### src/rtl/seg_bcd_pkg.sv
// Shared constants and types for the multiplexed
// seven-segment display capture block.
package seg_bcd_pkg;

  localparam int SEG_A = 6;
  localparam int SEG_B = 5;
  localparam int SEG_C = 4;
  localparam int SEG_D = 3;
  localparam int SEG_E = 2;
  localparam int SEG_F = 1;
  localparam int SEG_G = 0;

  localparam logic [6:0] PAT_0 = 7'b1111110;
  localparam logic [6:0] PAT_1 = 7'b0110000;
  localparam logic [6:0] PAT_2 = 7'b1101101;
  localparam logic [6:0] PAT_3 = 7'b1111001;
  localparam logic [6:0] PAT_4 = 7'b0110011;
  localparam logic [6:0] PAT_5 = 7'b1011011;
  localparam logic [6:0] PAT_6 = 7'b1011111;
  localparam logic [6:0] PAT_7 = 7'b1110000;
  localparam logic [6:0] PAT_8 = 7'b1111111;
  localparam logic [6:0] PAT_9 = 7'b1111011;

  localparam logic [6:0] PAT_BLANK = 7'b0000000;

  localparam logic [3:0] BLANK_CODE = 4'hF;
  localparam logic [3:0] ERR_CODE   = 4'hE;

  typedef struct packed {
    logic [6:0] seg;
    logic [3:0] sel;
  } sample_t;

  function automatic logic is_onehot4(
    input logic [3:0] v
  );
    return (v != 4'd0) &&
           ((v & (v - 4'd1)) == 4'd0);
  endfunction

endpackage

### src/rtl/seg_pattern_decode.sv
// Combinational seven-segment pattern to BCD
// decoder with blank and error classification.
module seg_pattern_decode
  import seg_bcd_pkg::*;
(
  input  logic [6:0] seg,
  output logic [3:0] code,
  output logic       err
);

  always_comb begin
    code = ERR_CODE;
    err  = 1'b1;
    unique case (seg)
      PAT_0: begin code = 4'd0; err = 1'b0; end
      PAT_1: begin code = 4'd1; err = 1'b0; end
      PAT_2: begin code = 4'd2; err = 1'b0; end
      PAT_3: begin code = 4'd3; err = 1'b0; end
      PAT_4: begin code = 4'd4; err = 1'b0; end
      PAT_5: begin code = 4'd5; err = 1'b0; end
      PAT_6: begin code = 4'd6; err = 1'b0; end
      PAT_7: begin code = 4'd7; err = 1'b0; end
      PAT_8: begin code = 4'd8; err = 1'b0; end
      PAT_9: begin code = 4'd9; err = 1'b0; end
      PAT_BLANK: begin
        code = BLANK_CODE;
        err  = 1'b0;
      end
      default: begin
        code = ERR_CODE;
        err  = 1'b1;
      end
    endcase
  end

endmodule

### src/rtl/seg_bcd_capture.sv
// Debounces a multiplexed 4-digit seven-segment bus
// and emits whole decoded frames with a valid/ready handshake.
module seg_bcd_capture
  import seg_bcd_pkg::*;
#(
  parameter int STABLE_CYCLES = 4
) (
  input  logic        clk,
  input  logic        reset,
  input  logic [6:0]  seg,
  input  logic [3:0]  dig_sel,
  output logic [15:0] out_bcd,
  output logic [3:0]  out_err,
  output logic        out_valid,
  input  logic        out_ready,
  output logic        overrun
);

  localparam logic [3:0] CNT_PRE = 4'(STABLE_CYCLES - 1);
  localparam logic [3:0] CNT_MAX = 4'hF;

  sample_t     smp_d, smp_q;
  logic [3:0]  cnt_d, cnt_q;
  logic        capture;

  logic [3:0]  mask_d, mask_q;
  logic [15:0] stg_code_d, stg_code_q;
  logic [3:0]  stg_err_d, stg_err_q;
  logic        done_d, done_q;

  logic [15:0] bcd_d, bcd_q;
  logic [3:0]  oerr_d, oerr_q;
  logic        valid_d, valid_q;
  logic        ovr_d, ovr_q;

  logic [3:0]  dec_code;
  logic        dec_err;

  seg_pattern_decode u_dec (
    .seg  (smp_q.seg),
    .code (dec_code),
    .err  (dec_err)
  );

  // Capture fires on the single edge where the run
  // length reaches the target; saturation blocks repeats.
  always_comb begin
    smp_d   = '{seg: seg, sel: dig_sel};
    cnt_d   = 4'd0;
    capture = 1'b0;
    if (is_onehot4(smp_d.sel) &&
        (smp_d == smp_q)) begin
      cnt_d   = (cnt_q == CNT_MAX) ?
                cnt_q : cnt_q + 4'd1;
      capture = (cnt_q == CNT_PRE);
    end
  end

  always_comb begin
    mask_d     = mask_q;
    stg_code_d = stg_code_q;
    stg_err_d  = stg_err_q;
    done_d     = 1'b0;
    if (done_q) begin
      mask_d = 4'd0;
    end
    if (capture) begin
      mask_d = mask_q | smp_q.sel;
      done_d = ((mask_q | smp_q.sel) == 4'hF);
      for (int i = 0; i < 4; i++) begin
        if (smp_q.sel[i]) begin
          stg_code_d[4*i +: 4] = dec_code;
          stg_err_d[i]         = dec_err;
        end
      end
    end
  end

  always_comb begin
    bcd_d   = bcd_q;
    oerr_d  = oerr_q;
    valid_d = valid_q;
    ovr_d   = ovr_q;
    if (done_q) begin
      if (!valid_q || out_ready) begin
        bcd_d   = stg_code_q;
        oerr_d  = stg_err_q;
        valid_d = 1'b1;
      end else begin
        ovr_d = 1'b1;
      end
    end else if (valid_q && out_ready) begin
      valid_d = 1'b0;
    end
  end

  always_ff @(posedge clk) begin
    if (reset) begin
      smp_q      <= '0;
      cnt_q      <= 4'd0;
      mask_q     <= 4'd0;
      stg_code_q <= {4{BLANK_CODE}};
      stg_err_q  <= 4'd0;
      done_q     <= 1'b0;
      bcd_q      <= {4{BLANK_CODE}};
      oerr_q     <= 4'd0;
      valid_q    <= 1'b0;
      ovr_q      <= 1'b0;
    end else begin
      smp_q      <= smp_d;
      cnt_q      <= cnt_d;
      mask_q     <= mask_d;
      stg_code_q <= stg_code_d;
      stg_err_q  <= stg_err_d;
      done_q     <= done_d;
      bcd_q      <= bcd_d;
      oerr_q     <= oerr_d;
      valid_q    <= valid_d;
      ovr_q      <= ovr_d;
    end
  end

  assign out_bcd   = bcd_q;
  assign out_err   = oerr_q;
  assign out_valid = valid_q;
  assign overrun   = ovr_q;

endmodule

### config.mk
export PLATFORM = asap7
export DESIGN_NAME = seg_bcd_capture
export DESIGN_NICKNAME = d
export VERILOG_FILES = /design/src/rtl/seg_bcd_pkg.sv /design/src/rtl/seg_pattern_decode.sv /design/src/rtl/seg_bcd_capture.sv
export SDC_FILE = /design/constraint.sdc
export NUM_CORES = 1
export LEC_CHECK = 0
export BUFFER_PORTS_ARGS = -buffer_cell BUFx2_ASAP7_75t_R
export CORE_AREA = 1.2 1.2 10.7 10.9
export CORNER = TC
export DETAILED_ROUTE_END_ITERATION = 8
export DIE_AREA = 0 0 11.9 12.1
export GPL_ROUTABILITY_DRIVEN = 0
export PLACE_DENSITY_LB_ADDON = 0.15
export SYNTH_ARGS = -nofsm -noshare
export SYNTH_HDL_FRONTEND = slang
export SYNTH_SLANG_ARGS = --single-unit
### constraint.sdc
# times in ps, capacitances in fF
create_clock -name clk -period 300 [get_ports clk]
set_input_delay 30 -clock clk [delete_from_list [all_inputs] [get_ports clk]]
set_output_delay 30 -clock clk [all_outputs]
set_load 5 [all_outputs]
Word level (Yosys, flattened, before mapping). Index checks and enable logic that the tools add are counted.

Bits in registers: 62. Input port bits: 14. Output and inout port bits: 22. Word-level logic and storage cells: 67.

Add/sub/neg operators: 2. Equal/unequal tests: 15. Muxes and demuxes: 8. Bitwise operators: 5. Reduce and logical (&&, ||, !) cells: 20.

Operators with widths (number): $eq A7 B7 Y1 const B (8); $pmux W4 S11 (1); $eq A7 B6 Y1 const B (2); $reduce_and A2 Y1 (7); $eq A11 B11 Y1 (1); $reduce_or A11 Y1 (1); $eq A4 B4 Y1 const B (2); $mux W4 (2); $logic_not A7 Y1 (1); $mux W1 (5); $add A4 B1 Y4 const B (1); $and A4 B4 Y4 (1); $eq A4 B2 Y1 const B (1); $logic_not A4 Y1 (1); $or A4 B4 Y4 (1); $reduce_bool A2 Y1 (2); $reduce_bool A4 Y1 (1); $reduce_or A2 Y1 (2); $sub A4 B1 Y4 const B (1); $logic_and A1 B1 Y1 (3); $not A1 Y1 (3); $ne A2 B1 Y1 const B (1); $logic_not A1 Y1 (1); $logic_or A1 B1 Y1 (1).

Depth between registers and ports, before layout. Gate-level depths: netlist of the first run.

Depth in word-level cells: 8. Depth in mapped cells: 8.

Modules after synthesis. Synthesis of the first run repeated with hierarchy kept, for this count alone.

Cells, all modules: 375. Area total of the unflattened synthesis: 49.047 µm².

Modules (own cells, without submodules): seg_bcd_capture (instances 1, cells each 334, area each 44.542 µm², sequential area each 18.079 µm²); seg_pattern_decode (instances 1, cells each 41, area each 4.505 µm², sequential area each 0.000 µm²).

Worst setup path after synthesis of the first run. No wires, ideal clock.

Path kind: register to register. Start point: register smp_q[10] (netlist name). End point: register stg_code_q[7]. Library setup time: 6.4 ps. Arrival: 302.4 ps. Path slack: -8.8 ps. Cell stages (with the launch flop): 8. Buffers on the path: 1. Cells stage by stage: DFFHQNx1 -> XNOR2x2 -> OR4x1 -> OR3x1 -> OR4x1 -> BUFx6f -> AND2x4 -> OR3x1.

Word-level cells in the longest chain between the ends: 4. Elaborated cells on any way between the ends: 16. Those cells by class: eq/ne: 11; mux: 2; reduce/logical: 3.

RTL lines: from (decl) (line seg_bcd_capture.sv:22) `sample_t smp_d, smp_q;`; from (signal assigned) (line seg_bcd_capture.sv:110) `smp_q <= smp_d;`; $eq A11 B11 Y1 (line seg_bcd_capture.sv:52) `(smp_d == smp_q)) begin`; $logic_and A1 B1 Y1 (line seg_bcd_capture.sv:51) `if (is_onehot4(smp_d.sel) &&`; $mux W1 (line seg_bcd_capture.sv:51); $reduce_and A2 Y1 (no line); to (signal assigned) (line seg_bcd_capture.sv:102) `stg_code_q <= {4{BLANK_CODE}};`; to (signal assigned) (line seg_bcd_capture.sv:113) `stg_code_q <= stg_code_d;`; to (decl) (line seg_bcd_capture.sv:27) `logic [15:0] stg_code_d, stg_code_q;`.

Several ways; a longest one is shown, not always the timed one. A chain may end at the register's enable or synchronous reset.

Worst setup path in the final report of the first run.
Start point: register smp_q[10] (netlist name). End point: register stg_code_q[13].

The elaborated chain is that of the path after synthesis.

==> impl_metrics.py, run 1 <==
metrics = {
    "floorplanning": {
        "core_area_um2": 89.3,
        "die_w_um": 11.9,
        "ios": 36,
        "die_area_um2": 144,
        "initial_core_util": 0.492,
        "rows": 35,
        "die_y_um": 12.1,
    },
    "timing": {
        "clock_skew_ps": 6.22,
        "min_period_ps": 303,
        "period_share": 1.01,
        "rsz0062_at_grt": "true",
        "setup_viol": 8,
        "slew_viol_final": 0,
        "max_freq_mhz": 3290,
        "hold_viol": 0,
        "worst_slack_ps": -3.50,
        "slew_headroom": 0.667,
        "worst_pin_slew_ps": 107,
        "whs_ps": 10.3,
    },
    "pwr": {
        "power_frac_seq": 0.514,
        "power.switching_mw": 0.116,
        "p_per_area_mw_per_mm2": 9140,
        "p_comb_frac": 0.081,
        "leakage_nw": 51.9,
        "p_clk_frac": 0.405,
        "p_int_mw": 0.362,
        "p_sw_frac": 0.242,
        "peakVddDrop_uv": 3070,
        "total_power_mw": 0.478,
    },
    "flow_run": {
        "drv_cap": 0,
    },
    "drt": {
        "dr_wl_m3_um": 332,
        "vias_per_cell": 6.00,
        "drt-m2-wl_um": 308,
        "antenna_left": 0,
        "m4_length_um": 58,
        "wl_per_cell_um": 1.47,
        "drt_iter0_markers": 82,
        "drtPass1Iterations": 4,
        "drc": 0,
        "vias": 2944,
        "routed_wl_um": 720,
    },
    "final_layout": {
        "synthToLayoutAreaGrowth_pct": 19.1,
        "drive_gt1_frac": 0.356,
        "diodes": 0,
        "nets": 430,
    },
    "yosys": {
        "seq_area_frac_synth": 0.412,
        "ys.flop_type": "DFFHQNx1",
        "avgSynthCellArea_um2": 0.127,
        "synth-seq-cells": 62,
        "synth_area_um2": 43.9,
        "synth.top_cell.area_share": 0.412,
        "yosysUniqueCellTypes": 30,
        "synth_top_area_cell": "DFFHQNx1",
        "synth_warnings": 1,
        "syn_inst": 346,
        "syn-num-nets": 360,
        "synthTopCellsByArea": "DFFHQNx1 (41%), NOR2x1 (7.2%), OR3x1 (7.0%)",
        "synthArstFlopShare": 0,
    },
    "setup_path": {
        "crit_required_ps": 360,
        "startpoint_type": "flop",
        "worstSetupPathType": "flop to flop",
        "crit_path_end_kind": "flop",
        "path_max_fanout": 6,
        "critPathArrivalTime_ps": 364,
    },
    "clock_tree": {
        "clk_pin_slew_ps": 34,
        "cts_buffer_depth": 2,
        "ctsRootBufferMaster": "BUFx2",
        "cts_sinks": 62,
        "cts_tree": "built",
        "numCtsBuffers": 9,
        "insertion_delay_ps": 65,
        "htree_levels": 3,
    },
    "status": {
        "status": "complete, but fails checks",
        "violations": "setup timing",
    },
    "hold_path": {
        "min_path_type": "input pin to flop",
    },
    "grt": {
        "grt_max_degree": 26,
        "grt_pass1_wl_um": 1220,
        "first_global_vias": 2754,
        "grt.total_usage": 0.0654,
        "grt.overflow.total": 0,
    },
    "place": {
        "hpwl_um": 507,
        "port_buffers": 35,
    },
}
==> Yosys cell counts (all sizes together), types with 2 or more instances <==
| library cell | instances |
|---|---|
| NOR3 | 2 |
| NAND2 | 30 |
| OA21 | 9 |
| OA211 | 5 |
| AOI211 | 3 |
| AO21 | 24 |
| NOR2 | 36 |
| DFFHQN | 62 |
| XNOR2 | 5 |
| AND4 | 3 |
| OR4 | 11 |
| BUF | 21 |
| AND5 | 3 |
| OR3 | 35 |
| OR5 | 2 |
| AOI21 | 4 |
| OR2 | 8 |
| AND2 | 25 |
| AO221 | 3 |
| INV | 48 |
| AND3 | 2 |
==> power groups by stage <==
| stage | combinational [mW] | clock [mW] | sequential (mW) |
|---|---|---|---|
| after detailed placement | 0.0330 | 0 | 0.256 |
| final | 0.0386 | 0.194 | 0.246 |
| after CTS | 0.0371 | 0.196 | 0.246 |
| after global placement | 0.0328 | 0 | 0.256 |
| after global routing | 0.0406 | 0.205 | 0.246 |
| after floorplan | 0.0246 | 0 | 0.256 |
==> final timing paths <==
kind,start,to,slack (ps),depth (start not counted)
setup / recovery,smp_q[10],stg_code_q[13],-3,7
hold / removal,dig_sel[1],smp_q[1],10,3
setup reg to reg,smp_q[10],stg_code_q[13],-3,7
hold reg to reg,overrun,overrun,53,1
==> placed cells by master (no fill, tap or decap), types with 4 or more instances in the layout <==
cell type / instances
AND2x2: 12
BUFx3: 16
OA21x2: 9
XNOR2x2: 4
OA211x2: 5
DFFHQNx1: 62
OR4x1: 11
OR2x2: 8
NOR2x1: 36
BUFx6f: 7
BUFx2: 67
AOI21x1: 4
AO21x1: 24
AND2x4: 13
NAND2x1: 30
OR3x1: 35
INVx1: 48
==> repair_timing <==
| action | 4_1_cts | 5_1_grt |
|---|---|---|
| pin swaps | 4 | 1 |
| hold endpoints to repair | 12 | 3 |
| setup buffers | 0 | 3 |
| hold buffers | 19 | 3 |
| endpoints found under the setup margin | 12 | 21 |
| gates resized for setup | 0 | 1 |
| gates cloned | 1 | 0 |
==> registers in the layout, indices dropped and copies added, names as in the netlist <==
register / flops
out_bcd: 16
stg_code_q: 16
out_err: 4
out_valid: 1
cnt_q: 4
smp_q: 11
mask_q: 4
overrun: 1
done_q: 1
stg_err_q: 4
==> final cells by class <==
cell class,count,area (um2)
Multi-Input combinational cell,215,21.7
Sequential cell,62,18.1
Timing Repair Buffer,80,6.58
Inverter,48,2.10
Clock buffer,13,1.57
Fill cell,473,37.0
Tap cell,70,2.04
Clock inverter,3,0.248
==> critical path: stages (launching register included) <==
cell and delay [ps]:
DFFHQNx1 62, XNOR2x2 38, OR4x1 41, OR3x1 39, OR4x1 45, BUFx6f 26
AND2x4 20, OR3x1 28
==> through the flow <==
stage / util / setup TNS, ps / instance area, um2 / instances / setup WS [ps]
6_report: 0.586 / -13.7 / 52.3 / 491 / -3.50
5_1_grt: 0.586 / -73.5 / 52.3 / 491 / -7.60
4_1_cts: 0.580 / -1.06 / 51.8 / 485 / -1.06
3_5_place_dp: 0.543 / 0 / 48.5 / 449 / 3.80
3_3_place_gp: 0.543 / 0 / 48.5 / 449 / 7.64
2_1_floorplan: - / -99.3 / 43.9 / 346 / -6.03
==> logic make-up after synthesis <==
logic type | after synthesis | share of synthesized area
compound gates | 52 | 0.130
flops | 62 | 0.412
buf+inv | 69 | 0.0946
simple gates | 157 | 0.341
xor+xnor | 6 | 0.0222
==> layer usage <==
metal	share of wire	global-route usage	vias to the layer above
M7	0	0	-
M6	0	0	0
M5	0.028	0.0271	0
M4	0.081	0.0241	26
M3	0.46	0.121	117
M2	0.43	0.149	1536
M1	-	-	1265
Note: power is estimated with default switching activity, not from simulation.
==> run 2, diff against run 1 <==
==> constraint.sdc (replaced) <==
# times in ps, capacitances in fF
create_clock -name clk -period 370 [get_ports clk]
set_input_delay 37 -clock clk [delete_from_list [all_inputs] [get_ports clk]]
set_output_delay 37 -clock clk [all_outputs]
set_load 5 [all_outputs]
==> impl_metrics.py, run 2 (same netlist as run 1, synthesis figures left out) <==
metrics = {
    "pwr": {
        "leakage_nw": 47.4,
        "power_frac_seq": 0.530,
        "p_clk_frac": 0.399,
        "p_sw_frac": 0.234,
        "peakVddDrop_uv": 2330,
        "p_per_area_mw_per_mm2": 7560,
        "p_comb_frac": 0.071,
        "power.switching_mw": 0.0879,
        "p_int_mw": 0.288,
    },
    "floorplanning": {
        "die_area_um2": 144,
        "core_area_um2": 89.3,
        "initial_core_util": 0.492,
        "rows": 35,
        "die_w_um": 11.9,
        "die_y_um": 12.1,
        "ios": 36,
    },
    "setup_path": {
        "startpoint_type": "flop",
        "rr_worst_depth": 6,
        "rrSetupSlack_ps": 26,
        "worstSetupEndpoint": "stg_code_q[5]",
        "crit_start": "smp_q[3]",
        "path_max_fanout": 11,
        "r2r-end": "stg_code_q[5]",
        "worstSetupPathType": "flop to flop",
        "critPathArrivalTime_ps": 403,
        "crit_path_end_kind": "flop",
        "reg2reg_from": "smp_q[3]",
        "crit_required_ps": 430,
    },
    "clock_tree": {
        "insertion_delay_ps": 63,
        "clk_pin_slew_ps": 34,
        "cts_sinks": 62,
        "numCtsBuffers": 9,
        "htree_levels": 3,
        "ctsRootBufferMaster": "BUFx2",
        "cts_resized": 0,
        "cts_tree": "built",
        "cts_buffer_depth": 2,
    },
    "timing": {
        "slew_viol_final": 0,
        "hold_viol": 0,
        "whs_ps": 7.01,
        "max_freq_mhz": 2910,
        "clock_skew_ps": 6.89,
        "worst_pin_slew_ps": 117,
        "tns_ps": 0,
        "min_period_ps": 344,
        "slew_headroom": 0.633,
        "rsz0062_at_grt": "false",
        "setup_viol": 0,
        "period_share": 0.928,
    },
    "drt": {
        "drt_iter0_markers": 65,
        "drc": 0,
        "drtPass1Iterations": 2,
        "vias": 2814,
        "routed_wl_um": 694,
        "antenna_left": 0,
        "vias_per_cell": 6.05,
        "wl_per_cell_um": 1.49,
    },
    "place": {
        "post_dp_cell_area_um2": 47.2,
        "hpwl_um": 511,
        "dp.cells": 438,
        "port_buffers": 35,
    },
    "final_layout": {
        "nFillCells": 469,
        "synthToLayoutAreaGrowth_pct": 13.3,
        "multi_input_area_um2": 21.7,
        "stdcell_count": 465,
        "final_common_cell": "DFFHQNx1",
        "mostFrequentLayoutCells": "DFFHQNx1 (62), BUFx2 (56), INVx1 (48)",
        "final_core_util": 0.557,
        "diodes": 0,
        "seqCellArea_um2": 18.1,
        "fin_area_um2": 49.7,
        "nets": 405,
        "drive_gt1_frac": 0.314,
    },
    "grt": {
        "grt_max_degree": 43,
        "first_global_vias": 2654,
        "grt_pass1_wl_um": 1170,
        "grt.total_usage": 0.0617,
        "grt.overflow.total": 0,
    },
    "flow_run": {
        "drv_cap": 0,
    },
    "hold_path": {
        "holdPathStages": 3,
        "min_path_type": "input pin to flop",
    },
    "status": {
        "status": "complete, no violations",
    },
}
run 2: changes by cell type in the layout (fill, tap and decap cells not counted):
cell    previous run  this run
BUFx2             67        56
BUFx3             16         8
BUFx6f             7         0
BUFx4f             0         3
BUFx10             2         1
INVx3              2         1
INVx5              1         0
run 2: per-stage QoR:
stage,setup slack (ps),total power [mW]
3_3_place_gp,35.6,0.232
4_1_cts,26.7,0.377
6_report,26.5,0.376
5_1_grt,19.0,0.386
2_1_floorplan,61.2,0.228
3_5_place_dp,30.8,0.232
run 2: power groups by stage:
stage | clock (mW) | sequential (mW) | combinational (mW)
finish | 0.150 | 0.199 | 0.0266
detailed placement | 0 | 0.208 | 0.0245
CTS | 0.152 | 0.199 | 0.0265
global placement | 0 | 0.208 | 0.0244
global route | 0.158 | 0.199 | 0.0280
floorplan | 0 | 0.208 | 0.0199
run 2: worst max-delay path, stage by stage (launching register included):
cell,delay (ps)
DFFHQNx1,67
XNOR2x2,40
OR4x1,47
OR3x1,40
OR4x1,80
AND2x4,37
OR3x1,28
run 2: worst min-delay path by stage:
stage                     startpoint        end  slack [ps]
after global routing          seg[0]   smp_q[4]           2
after CTS                 dig_sel[0]   smp_q[0]           2
after floorplan               seg[6]  smp_q[10]          44
after global placement       overrun    overrun          53
final                         seg[0]   smp_q[4]           7
after detailed placement     overrun    overrun          54
run 2: what timing repair did:
item                      4_1_cts  5_1_grt
setup buffers                   0        0
hold endpoints to repair       11        1
hold buffers                   11        1
run 2: metal layers:
metal	share of wire	wire length [um]	GRT usage
M2	0.43	299	0.138
M3	0.47	328	0.117
M4	0.066	46	0.0269
M5	0.027	19	0.0206
M6	0	0	0
M7	0	0	0
run 2: area by class of cell:
cell class,instances,area share
flip-flops and latches,62,0.363
multi-input cells,215,0.436
clock buffers,14,0.0331
clock inverters,1,0.00147
inverters,48,0.0422
well taps,70,0.0410
repair buffers,55,0.0829
==> run 3, diff against run 2 <==
--- a/config.mk
+++ b/config.mk
@@ -6,12 +6,15 @@
 export NUM_CORES = 1
 export LEC_CHECK = 0
 export BUFFER_PORTS_ARGS = -buffer_cell BUFx2_ASAP7_75t_R
-export CORE_AREA = 1.2 1.2 10.7 10.9
+export CORE_AREA = 1.2 1.2 11.3 11.5
 export CORNER = TC
+export CTS_CLUSTER_DIAMETER = 30
 export DETAILED_ROUTE_END_ITERATION = 8
-export DIE_AREA = 0 0 11.9 12.1
+export DIE_AREA = 0 0 12.5 12.7
 export GPL_ROUTABILITY_DRIVEN = 0
 export PLACE_DENSITY_LB_ADDON = 0.15
 export SYNTH_ARGS = -nofsm -noshare
 export SYNTH_HDL_FRONTEND = slang
+export SYNTH_HIERARCHICAL = 1
+export SYNTH_MINIMUM_KEEP_SIZE = 0
 export SYNTH_SLANG_ARGS = --single-unit
==> impl_metrics.py, run 3 <==
metrics = {
    "yosys": {
        "synth-simple-area-share": 0.248,
        "ys.flop_type": "DFFHQNx1",
        "synth_fa_ha_area_frac": 0,
        "yosysUniqueCellTypes": 35,
        "seq_area_frac_synth": 0.369,
        "synth-xor-area-share": 0.0268,
        "synth_compound_area_frac": 0.246,
        "synth_comb_area_leader": "simple AND/OR/NAND/NOR gates",
        "synth.most_common_cell": "INVx1",
        "synth_top_area_cell": "DFFHQNx1",
        "synth-seq-cells": 62,
        "synth_area_um2": 49.0,
        "avgSynthCellArea_um2": 0.131,
        "synthTopCellsByArea": "DFFHQNx1 (37%), AO31x2 (10%), INVx1 (5.7%)",
        "syn-num-nets": 389,
        "synth_warnings": 33,
        "synth.top_cell.area_share": 0.369,
        "syn_inst": 375,
        "netlist_top_cells_count": "INVx1 (64), DFFHQNx1 (62), NAND2x1 (26), OR3x1 (23), OR4x1 (23)",
        "synthArstFlopShare": 0,
    },
    "drt": {
        "wl_per_cell_um": 1.69,
        "antenna_left": 0,
        "drtPass1Iterations": 4,
        "drt_iter0_markers": 76,
        "vias_per_cell": 6.51,
        "m4_length_um": 75,
        "drc": 0,
        "drt-m2-wl_um": 345,
        "vias": 3217,
        "routed_wl_um": 835,
        "dr_wl_m3_um": 400,
    },
    "floorplanning": {
        "rows": 37,
        "core_area_um2": 100,
        "die_area_um2": 159,
        "die_w_um": 12.5,
        "ios": 36,
        "initial_core_util": 0.489,
        "die_y_um": 12.7,
    },
    "final_layout": {
        "nets": 430,
        "diodes": 0,
        "synthToLayoutAreaGrowth_pct": 11.8,
        "mostFrequentLayoutCells": "INVx1 (64), DFFHQNx1 (62), BUFx2 (57)",
        "nFillCells": 544,
        "drive_gt1_frac": 0.362,
        "final_common_cell": "INVx1",
    },
    "clock_tree": {
        "numCtsBuffers": 9,
        "ctsRootBufferMaster": "BUFx2",
        "clk_pin_slew_ps": 33,
        "htree_levels": 3,
        "cts_tree": "built",
        "cts_resized": 0,
        "cts_buffer_depth": 2,
        "insertion_delay_ps": 62,
        "cts_sinks": 62,
    },
    "setup_path": {
        "critPathArrivalTime_ps": 362,
        "crit_required_ps": 415,
        "crit_path_end_kind": "flop",
        "worstSetupPathType": "flop to flop",
        "rr_worst_depth": 8,
        "startpoint_type": "flop",
        "path_max_fanout": 5,
    },
    "pwr": {
        "leakage_nw": 49.7,
        "p_per_area_mw_per_mm2": 7360,
        "total_power_mw": 0.404,
        "peakVddDrop_uv": 2700,
    },
    "grt": {
        "grt_pass1_wl_um": 1390,
        "grt_use_m2": 0.155,
        "gr-usage-m4": 0.0227,
        "grt.total_usage": 0.0664,
        "first_global_vias": 3006,
        "top_usage_layer": "M2",
        "grt.overflow.total": 0,
        "grt.m3_usage": 0.128,
        "grt_max_degree": 42,
    },
    "timing": {
        "worst_pin_slew_ps": 132,
        "setup_viol": 0,
        "tns_ps": 0,
        "max_freq_mhz": 3160,
        "slew_headroom": 0.586,
        "period_share": 0.856,
        "hold_viol": 0,
        "rsz0062_at_grt": "false",
        "clock_skew_ps": 5.83,
        "min_period_ps": 317,
        "slew_viol_final": 0,
    },
    "place": {
        "hpwl_um": 591,
        "port_buffers": 35,
    },
    "hold_path": {
        "holdPathStages": 3,
        "min_path_type": "input pin to flop",
    },
    "flow_run": {
        "drv_cap": 0,
    },
    "status": {
        "status": "complete, no violations",
    },
}
-- run 3: cells by family after synthesis --
family          count (synthesis)
buf+inv                        91
compound gates                 86
xor+xnor                        8
simple gates                  128
flops                          62
-- run 3: critical path, stage by stage (launching register included) --
cell and delay, ps:
DFFHQNx1 68, INVx1 31, OR4x1 40, AOI21x1 17, AOI211x1 36, AND3x2 39
INVx1 17, OR4x1 39, AOI21x1 13
-- run 3: routing by layer --
metal | part of all wire | vias to the layer above
M2 | 0.41 | 1708
M6 | 0 | 0
M4 | 0.090 | 20
M3 | 0.48 | 137
M1 | - | 1352
M7 | 0 | -
M5 | 0.014 | 0
-- run 3: power by group --
group	leakage [nW]	internal, mW	switching [mW]
logic	33.7	0.0143	0.0200
registers	13.4	0.197	0.00155
clock network	2.63	0.0986	0.0717
total	49.7	0.310	0.0933
-- run 3: timing repair --
item	in CTS	in global routing
hold buffers	12	0
hold endpoints to repair	12	0
setup buffers	0	0
-- run 3: path summary, 6_finish.rpt --
kind | start | end | slack (ps)
hold / removal | seg[1] | smp_q[5] | 9
hold reg to reg | overrun | overrun | 53
setup / recovery | smp_q[7] | stg_err_q[0] | 53
setup reg to reg | smp_q[7] | stg_err_q[0] | 53
-- run 3: metrics by stage --
stage	area, um2	setup WS [ps]	hold slack [ps]	std cells	util
global route	54.9	37.2	4.47	494	0.547
detailed placement	52.0	61.9	53.8	467	0.518
CTS	54.9	54.1	6.92	494	0.547
global placement	52.0	65.0	53.1	467	0.518
finish	54.9	53.4	9.08	494	0.547
floorplan	49.0	76.2	44.0	375	-
-- run 3: cell type report --
class,instances,area (um2),area share
Timing Repair Buffer,56,4.21,0.0768
Multi-Input combinational cell,222,25.6,0.466
Sequential cell,62,18.1,0.330
Clock buffer,15,1.98,0.0362
Tap cell,74,2.16,0.0393
Inverter,65,2.86,0.0521
